[src/rtl/core_scheduler.sv]
// -----------------------------------------------------------------------------
// core_scheduler
//
// Sequences one thread through an instruction pipeline:
//   IDLE -> FETCH -> DECODE -> REQUEST -> WAIT -> EXECUTE -> UPDATE -> FETCH/DONE
//
// Parameters
//   PC_WIDTH : width of pc / next_pc
//   TIMEOUT  : maximum wait-counter value for an LSU reply (0..255)
//
// Ports
//   clk              : clock, rising-edge
//   reset            : asynchronous active-low reset
//   start            : launch a thread (sampled in IDLE only)
//   fetch_done       : instruction fetched (sampled in FETCH only)
//   dec_mem_op       : decoded instruction is a load/store (sampled in REQUEST)
//   dec_reg_we       : decoded instruction writes the register file
//   dec_ret          : decoded instruction is RET
//   lsu_done         : LSU reply (sampled in WAIT only)
//   next_pc          : PC from the PC unit, captured in UPDATE
//   core_state       : current state code (also the FSM debug view)
//   pc               : current program counter
//   fetch_req        : fetch request, high throughout FETCH
//   lsu_req          : one-cycle LSU launch pulse in REQUEST
//   reg_write_enable : register-file write strobe in UPDATE
//   done             : thread finished
//   error            : LSU timeout seen; sticky until reset
//
// Handshakes: request/done pairs are level-sampled, not remembered. A done
// input only counts in the state that is waiting for it (fetch_done in
// FETCH, lsu_done in WAIT, start in IDLE); a pulse in any other state is
// dropped, so a responder must hold or re-issue it while the scheduler waits.
// -----------------------------------------------------------------------------
module core_scheduler #(
    parameter int PC_WIDTH = 8,
    parameter int TIMEOUT  = 255
) (
    input  logic                clk,
    input  logic                reset,
    input  logic                start,
    input  logic                fetch_done,
    input  logic                dec_mem_op,
    input  logic                dec_reg_we,
    input  logic                dec_ret,
    input  logic                lsu_done,
    input  logic [PC_WIDTH-1:0] next_pc,
    output logic [2:0]          core_state,
    output logic [PC_WIDTH-1:0] pc,
    output logic                fetch_req,
    output logic                lsu_req,
    output logic                reg_write_enable,
    output logic                done,
    output logic                error
);

    typedef enum logic [2:0] {
        S_IDLE    = 3'b000,
        S_FETCH   = 3'b001,
        S_DECODE  = 3'b010,
        S_REQUEST = 3'b011,
        S_WAIT    = 3'b100,
        S_EXECUTE = 3'b101,
        S_UPDATE  = 3'b110,
        S_DONE    = 3'b111
    } state_t;

    localparam logic [7:0] TIMEOUT_CNT = 8'(TIMEOUT);

    state_t     state;
    logic [7:0] wait_cnt;
    logic       mem_pending;

    always_ff @(posedge clk or negedge reset) begin
        if (!reset) begin
            state       <= S_IDLE;
            pc          <= '0;
            wait_cnt    <= '0;
            mem_pending <= 1'b0;
            done        <= 1'b0;
            error       <= 1'b0;
        end else begin
            case (state)
                S_IDLE: begin
                    if (start) state <= S_FETCH;
                end
                S_FETCH: begin
                    if (fetch_done) state <= S_DECODE;
                end
                S_DECODE: begin
                    state <= S_REQUEST;
                end
                S_REQUEST: begin
                    // Counter is cleared here so every WAIT visit starts at 0.
                    mem_pending <= dec_mem_op;
                    wait_cnt    <= '0;
                    state       <= S_WAIT;
                end
                S_WAIT: begin
                    if (!mem_pending) begin
                        state <= S_EXECUTE;
                    end else if (lsu_done) begin
                        // A reply in the timeout cycle still wins.
                        state <= S_EXECUTE;
                    end else if (wait_cnt == TIMEOUT_CNT) begin
                        state <= S_DONE;
                        done  <= 1'b1;
                        error <= 1'b1;
                    end else begin
                        wait_cnt <= wait_cnt + 8'd1;
                    end
                end
                S_EXECUTE: begin
                    state <= S_UPDATE;
                end
                S_UPDATE: begin
                    // pc always advances, RET or not; no arithmetic here.
                    pc <= next_pc;
                    if (dec_ret) begin
                        state <= S_DONE;
                        done  <= 1'b1;
                    end else begin
                        state <= S_FETCH;
                    end
                end
                S_DONE: begin
                    if (!start) begin
                        state <= S_IDLE;
                        done  <= 1'b0;
                    end
                end
                default: begin
                    state <= S_IDLE;
                end
            endcase
        end
    end

    // State register doubles as the registered core_state for the regfile.
    assign core_state       = state;
    assign fetch_req        = (state == S_FETCH);
    assign lsu_req          = (state == S_REQUEST) && dec_mem_op;
    assign reg_write_enable = (state == S_UPDATE) && dec_reg_we;

endmodule

[config.mk]
export PLATFORM = ihp-sg13g2
export DESIGN_NAME = core_scheduler
export DESIGN_NICKNAME = d
export VERILOG_FILES = /design/src/rtl/core_scheduler.sv
export SDC_FILE = /design/constraint.sdc
export NUM_CORES = 1
export LEC_CHECK = 0
export BUFFER_PORTS_ARGS = -buffer_cell sg13g2_buf_1
export CORE_AREA = 25 25 88 91
export DETAILED_ROUTE_END_ITERATION = 10
export DIE_AREA = 0 0 113 116
export MAX_ROUTING_LAYER = Metal4
export PLACE_DENSITY = 0.8
export SETUP_SLACK_MARGIN = 0.1
export SYNTH_ARGS = -nofsm -noshare
export SYNTH_HDL_FRONTEND = slang
export SYNTH_SLANG_ARGS = --single-unit
[constraint.sdc]
create_clock -name clk -period 1.65 [get_ports clk]
set_input_delay 0.2475 -clock clk [delete_from_list [all_inputs] [get_ports clk]]
set_output_delay 0.2475 -clock clk [all_outputs]
set_load 0.05 [all_outputs]
==> flow_summary.yaml, run 1 <==
power_and_ir_drop:
  ir_worst_vdd_uv: 4620
  power_density_mw_per_mm2: 840
  leakage_nw: 113
drt:
  ant_nets: 0
  dr.first_iter.drc_count: 74
  wl_metal4_um: 85
  firstDrtPassIters: 4
  route.vias.total: 980
  vias_per_cell: 6.16
  drc: 0
  wl_metal2_um: 1900
  finalWirelength_um: 3970
  wl_metal3_um: 1990
  avgRoutedWirePerCell_um: 25.0
global_route:
  grt_overflow: 0
  grt.total_usage: 0.0624
  grt_max_degree: 9
  grt_pass1_vias: 973
  grt_pass1_wl_um: 6310
  antenna_found_initial: 0
synth:
  yosys_register_bits: 22
  synth_common_cells: "dfrbpq_1, o21ai_1, mux2_1, nand2_1"
  synth_top_area_share: 0.524
  syn_area_mm2: 0.00206
  synth_fp_nets: 134
  yosys.area.top_type: "dfrbpq_1"
  synthCells: 118
  ys_types: 24
  ys_warn_count: 1
  synth_most_common_cell: "dfrbpq_1"
  syn_area_per_cell_um2: 17.4
  synth_area_leaders: "dfrbpq_1, mux2_1, o21ai_1"
  synth_ff_type: "dfrbpq_1"
  seq_area_frac_synth: 0.524
placed_design:
  place.gp.congestion: 0.655
  portBuffers: 31
  dp_hpwl_um: 3180
floorplan:
  initial_utilization: 0.513
  dieArea_mm2: 0.0131
  tapCellCount: 0
  row_count: 17
  die_x_um: 113
  coreArea_mm2: 0.00401
  pin_count: 32
  die_h_um: 116
timing:
  fin_skew_ns: 0.00799
  drv_fanout: 0
  rsz0062_at_grt: "false"
  min_period_over_period: 0.842
  period_needed_ns: 1.39
  setup_violations: 0
  hold_violations: 0
  finalMaxSlewViolations: 0
  hold_slack_ns: 0.233
  maxSlewHeadroom: 0.876
  fmax_mhz: 720
  worstMarginPinSlew_ns: 0.311
  setup_tns_ns: 0
setup_path:
  cpPeakStageDelay_ns: 0.29
  crit_required_ns: 1.40
  path_cells: "nand3b_1, nor2_1, buf_1"
  start_kind: "flop"
  arrival_ns: 1.14
  cp_slowest_cell: "nand3b_1"
  endpoint_kind: "output pin"
  critPathKind: "reg2out"
  cp_max_fo: 8
  r2r_cells: 4
clock_tree:
  cts_tree: "done"
  cts.sinks: 22
  cts.repair.resized: 0
  clkTransAtPathRegs_ns: 0.07
  cts-root-buf: "buf_2"
  cts_setup_buffers: 0
  holdBufCountCts: 0
  insertion_delay_ns: 0.20
  numCtsBuffers: 5
  clock_path_buffers: 2
  ctsHtreeMaxLevel: 2
finish:
  diodes: 0
  drive_gt1_frac: 0.0503
  synthToLayoutAreaGrowth_pct: 14.0
  fin_nets: 175
worst_hold_path:
  hp-class: "in2reg"
  holdPathStages: 2
outcome:
  status: "complete, no violations"
flow_run:
  cap_violations: 0
-- report_power, final --
part | internal, mW | switching (mW) | total (mW)
clock | 0.0643 | 0.114 | 0.178
sequential | 0.983 | 0.0980 | 1.08
combinational | 0.223 | 0.488 | 0.710
-- registers in the layout, indices dropped and copies added, names as in the netlist --
| name | cells |
|---|---|
| pc | 8 |
| wait_cnt | 8 |
| mem_pending | 1 |
| error | 1 |
| core_state | 3 |
| done | 1 |
-- worst max-delay path, delay by kind of cell, from the launching register on --
kind                   cells  cell delay, ns
buffers and inverters      1            0.24
DFF                        1            0.28
and+or+nand+nor            2            0.42
-- metal layers --
metal / part of all wire / global-route usage / vias to the layer above
Metal3: 0.50 / 0.0756 / 19
Metal2: 0.48 / 0.108 / 447
Metal1: - / - / 514
Metal5: 0 / - / -
Metal4: 0.021 / 0 / 0
-- stage by stage --
step / cell area [µm²] / utilization / worst slack, ns / instances / power, mW
floorplan: 2060 / - / 0.256 / 118 / 1.64
global placement: 2290 / 0.571 / 0.489 / 152 / 1.79
detailed placement: 2290 / 0.571 / 0.465 / 152 / 1.81
CTS: 2340 / 0.585 / 0.234 / 159 / 1.99
global route: 2340 / 0.585 / 0.112 / 159 / 2.08
finish: 2340 / 0.585 / 0.261 / 159 / 1.97
-- worst paths after layout --
| path | start | end | slack, ns |
|---|---|---|---|
| worst min register to register | error$_DFFE_PN0P_ | error$_DFFE_PN0P_ | 0.29 |
| min in group asynchronous | reset | mem_pending$_DFFE_PN0P_ | 0.35 |
| worst max-delay path | core_state[1]$_DFFE_PN0P_ | lsu_req | 0.26 |
| max in group asynchronous | reset | pc[4]$_DFFE_PN0P_ | 1.00 |
| worst min-delay path | next_pc[4] | pc[4]$_DFFE_PN0P_ | 0.23 |
| worst max register to register | wait_cnt[2]$_DFFE_PN0P_ | wait_cnt[1]$_DFFE_PN0P_ | 0.46 |
-- cell usage in the layout, fill, tap and decap left out, drive strengths merged, types with 2 or more instances in the layout --
cell	instances
a21o	2
a22oi	2
and2	4
and3	3
buf	42
dfrbpq	22
inv	9
mux2	9
nand2	9
nand2b	4
nand3	8
nand3b	4
nand4	3
nor2	8
nor2b	4
nor3	5
o21ai	16
or3	2
-- cell families (layout without fill, tap and decap cells) --
group	count (synthesis)	count (layout)	synth area share
flops	22	22	0.524
simple gates	55	55	0.254
mux	9	9	0.0794
compound gates	22	22	0.105
buf+inv	10	51	0.0371
-- cell type report --
type,instances,area (µm²)
clock buffers,5,45.4
clock inverters,2,10.9
fillers,218,1670
inverters,7,38.1
multi-input cells,86,902
flip-flops and latches,22,1080
repair buffers,37,270
No activity file was read; power rests on OpenSTA's default activity.
==> run 2, diff against run 1 <==
CORE_AREA = default   (was 25 25 88 91)
CORE_MARGIN = 25   (was default)
CORE_UTILIZATION = 53   (was default)
DIE_AREA = default   (was 0 0 113 116)
PLACE_DENSITY = 0.81   (was 0.8)
clock period = 1.4 ns   (was 1.65 ns; I/O delays follow)
==> flow_summary.yaml, run 2 (synthesis results as in run 1) <==
clock_tree:
  ctsHtreeMaxLevel: 2
  numCtsBuffers: 5
  cts-root-buf: "buf_2"
  clkTransAtPathRegs_ns: 0.06
  cts_tree: "done"
  cts.sinks: 22
  insertion_delay_ns: 0.20
  holdBufCountCts: 0
  clock_path_buffers: 2
setup_path:
  r2r_start: "core_state[2]$_DFFE_PN0P_"
  crit_required_ns: 1.19
  critPathKind: "reg2out"
  reg2reg_to: "wait_cnt[1]$_DFFE_PN0P_"
  r2r_cells: 6
  r2r_slack_ns: 0.25
  crit_start: "core_state[2]$_DFFE_PN0P_"
  crit_end: "lsu_req"
  cp_max_fo: 8
  arrival_ns: 0.99
  start_kind: "flop"
  endpoint_kind: "output pin"
timing:
  maxSlewHeadroom: 0.884
  period_needed_ns: 1.20
  min_period_over_period: 0.859
  rsz0062_at_grt: "false"
  hold_slack_ns: 0.201
  hold_violations: 0
  fmax_mhz: 832
  finalMaxSlewViolations: 0
  drv_fanout: 0
  setup_tns_ns: 0
  fin_skew_ns: 0.00768
  setup_violations: 0
  worstMarginPinSlew_ns: 0.290
global_route:
  grt_pass1_vias: 1024
  antenna_found_initial: 0
  grt_max_degree: 9
  grt_pass1_wl_um: 6490
  grt.total_usage: 0.0666
  grt_overflow: 0
finish:
  final_cells: 164
  diodes: 0
  synthToLayoutAreaGrowth_pct: 16.0
  fin_nets: 180
  fillers: 189
  layout_common_cells: "buf_1, dfrbpq_1, o21ai_1"
  multiInputGateArea_um2: 905
  post-route-util: 0.642
  register_area_mm2: 0.00108
  drive_gt1_frac: 0.0549
  layout_commonest_cell: "buf_1"
placed_design:
  place.gp.congestion: 0.677
  dp_hpwl_um: 3210
  place_inst: 155
  portBuffers: 31
drt:
  finalWirelength_um: 3910
  drc: 0
  route.vias.total: 978
  vias_per_cell: 5.96
  ant_nets: 0
  firstDrtPassIters: 4
  dr.first_iter.drc_count: 79
  avgRoutedWirePerCell_um: 23.8
power_and_ir_drop:
  ir_worst_vdd_uv: 4140
  power_density_mw_per_mm2: 978
  leakage_nw: 94.2
floorplan:
  die_x_um: 112
  tapCellCount: 0
  coreArea_mm2: 0.00372
  initial_utilization: 0.553
  row_count: 16
  pin_count: 32
  dieArea_mm2: 0.0126
  die_h_um: 112
flow_run:
  cap_violations: 0
worst_hold_path:
  hp-class: "in2reg"
outcome:
  status: "complete, no violations"
==> run 2: cell count changes in the layout (fill, tap and decap cells not counted) <==
cell / before / now
buf_1: 36 / 41
nor2_1: 8 / 7
nor2_2: 0 / 1
==> run 2: worst max-delay path, cell delays in order, from the launching register on <==
cell	delay, ns
dfrbpq_1	0.21
buf_1	0.14
nand3b_1	0.20
nor2_2	0.09
buf_2	0.16
==> run 2: report_power, final <==
part,internal (mW),switching (mW)
clock network,0.0756,0.130
logic,0.273,0.590
registers,1.16,0.103
==> run 2: metal layers <==
layer	track usage	routed length (µm)
Metal5	-	0
Metal3	0.0742	1860
Metal2	0.123	1970
Metal4	0	81
==> run 2: worst min-delay path by stage <==
stage | cells after the start | start | endpoint | slack (ns)
after floorplan | 1 | wait_cnt[7]$_DFFE_PN0P_ | wait_cnt[7]$_DFFE_PN0P_ | 0.27
after global placement | 1 | error$_DFFE_PN0P_ | error$_DFFE_PN0P_ | 0.28
after detailed placement | 1 | error$_DFFE_PN0P_ | error$_DFFE_PN0P_ | 0.28
after CTS | 2 | next_pc[0] | pc[0]$_DFFE_PN0P_ | 0.20
after global routing | 2 | next_pc[7] | pc[7]$_DFFE_PN0P_ | 0.18
final | 2 | next_pc[1] | pc[1]$_DFFE_PN0P_ | 0.20
==> run 2: area by class of cell <==
| cell class | count | area share |
|---|---|---|
| clock inverter | 2 | 0.00457 |
| sequential | 22 | 0.452 |
| clock buffer | 5 | 0.0190 |
| timing repair buffer | 42 | 0.129 |
| inverter | 7 | 0.0160 |
| multi-input combinational | 86 | 0.380 |
==> run 2: timing repair <==
| action | CTS | global route |
|---|---|---|
| setup buffers | 0 | 2 |
| gates resized for setup | 0 | 1 |
| setup endpoints to repair | 0 | 1 |
==> run 2: through the flow <==
| stage | area, µm² | setup slack [ns] | total power [mW] |
|---|---|---|---|
| floorplan | 2060 | 0.169 | 1.93 |
| global placement | 2310 | 0.335 | 2.12 |
| detailed placement | 2310 | 0.288 | 2.14 |
| CTS | 2370 | 0.102 | 2.34 |
| global route | 2380 | 0.111 | 2.46 |
| finish | 2380 | 0.198 | 2.33 |
==> run 3, diff against run 2 <==
MAX_ROUTING_LAYER = default   (was Metal4)
==> flow_summary.yaml, run 3 (synthesis results as in run 1) <==
outcome:
  status: "complete, no violations"
floorplan:
  initial_utilization: 0.553
  row_count: 16
  pin_count: 32
  tapCellCount: 0
  coreArea_mm2: 0.00372
  die_h_um: 112
  die_x_um: 112
  dieArea_mm2: 0.0126
worst_hold_path:
  whs_endpoint: "pc[0]$_DFFE_PN0P_"
  hp-class: "in2reg"
  holdPathStages: 2
  min_from: "next_pc[0]"
placed_design:
  place.gp.congestion: 0.544
  dp_hpwl_um: 3210
  pre_cts_ws_ns: 0.288
  portBuffers: 31
  dpl_cell_area_mm2: 0.00231
  place_inst: 155
finish:
  layout_commonest_cell: "buf_1"
  final_area_mm2: 0.00238
  fillers: 189
  fin_nets: 179
  final_cells: 163
  diodes: 0
  layout_common_cells: "buf_1, dfrbpq_1, o21ai_1"
  synthToLayoutAreaGrowth_pct: 15.6
  drive_gt1_frac: 0.0552
  post-route-util: 0.640
clock_tree:
  insertion_delay_ns: 0.21
  ctsHtreeMaxLevel: 2
  cts_tree: "done"
  cts-root-buf: "buf_2"
  cts.sinks: 22
  numCtsBuffers: 5
  clock_path_buffers: 2
  clkTransAtPathRegs_ns: 0.06
power_and_ir_drop:
  ir_worst_vdd_uv: 4170
  leakage_nw: 94.9
  power_density_mw_per_mm2: 979
  p_total_mw: 2.33
timing:
  maxSlewHeadroom: 0.882
  setup_tns_ns: 0
  period_needed_ns: 1.20
  fmax_mhz: 831
  setup_violations: 0
  drv_fanout: 0
  worstMarginPinSlew_ns: 0.295
  fin_skew_ns: 0.00736
  hold_violations: 0
  setup_ws_ns: 0.196
  rsz0062_at_grt: "false"
  hold_slack_ns: 0.196
  finalMaxSlewViolations: 0
  min_period_over_period: 0.860
setup_path:
  r2r_start: "core_state[2]$_DFFE_PN0P_"
  reg2reg_to: "wait_cnt[1]$_DFFE_PN0P_"
  endpoint_kind: "output pin"
  path_buf_inv: 2
  r2r_slack_ns: 0.23
  crit_required_ns: 1.19
  path_cells: "buf_1, nand3b_1, nor2_2, buf_2"
  critPathKind: "reg2out"
  r2r_cells: 6
  start_kind: "flop"
  critPathTopFamily: "buffers and inverters"
  cp_max_fo: 8
  arrival_ns: 0.99
  cpPeakStageDelay_ns: 0.21
  cp_slowest_cell: "dfrbpq_1"
drt:
  avgRoutedWirePerCell_um: 24.2
  ant_nets: 0
  route.vias.total: 980
  drc: 0
  firstDrtPassIters: 4
  dr.first_iter.drc_count: 75
  vias_per_cell: 6.01
  finalWirelength_um: 3940
global_route:
  grtUsagemetal4: 0
  grtUsagemetal2: 0.124
  grt_max_degree: 9
  grt_pass1_wl_um: 6450
  busiest_layer: "Metal2"
  grt_overflow: 0
  grt_pass1_vias: 1016
  grt.total_usage: 0.0478
  gr-usage-metal3: 0.0736
  antenna_found_initial: 0
flow_run:
  cap_violations: 0
==> run 3: how the worst max path moves through the flow <==
stage	start	end	slack, ns	cells past startpoint
5_1_grt	core_state[2]$_DFFE_PN0P_	lsu_req	0.10	4
6_report	core_state[2]$_DFFE_PN0P_	lsu_req	0.20	4
4_1_cts	core_state[2]$_DFFE_PN0P_	lsu_req	0.10	4
2_1_floorplan	core_state[0]$_DFFE_PN0P_	mem_pending$_DFFE_PN0P_	0.17	4
3_3_place_gp	core_state[2]$_DFFE_PN0P_	wait_cnt[7]$_DFFE_PN0P_	0.33	5
3_5_place_dp	wait_cnt[2]$_DFFE_PN0P_	wait_cnt[1]$_DFFE_PN0P_	0.29	4
==> run 3: metal layers <==
| layer | routed length, µm | share of wire |
|---|---|---|
| Metal2 | 1990 | 0.50 |
| Metal5 | 0 | 0 |
| Metal3 | 1850 | 0.47 |
| Metal4 | 98 | 0.025 |
==> run 3: timing repair <==
action | CTS | global route
endpoints found under the setup margin | 0 | 1
hold buffers | 0 | 0
setup buffers | 0 | 1
gates resized for setup | 0 | 1
==> run 3: report_power, final <==
group          internal, mW  switching, mW
Clock                0.0756          0.132
Combinational         0.271          0.587
Sequential             1.16          0.103
==> run 3: worst reg2reg max path, stage by stage (launching register included) <==
cell and delay, ns:
dfrbpq_1 0.22, buf_1 0.16, nand3b_1 0.14, buf_1 0.09
buf_1 0.10, o21ai_1 0.16, o21ai_1 0.15
==> run 3: area by class of cell <==
type / count / area [µm²] / share of cell area
sequential: 22 / 1080 / 0.453
multi-input combinational: 86 / 905 / 0.381
inverter: 7 / 38.1 / 0.0160
timing repair buffer: 41 / 299 / 0.126
clock buffer: 5 / 45.4 / 0.0191
clock inverter: 2 / 10.9 / 0.00458
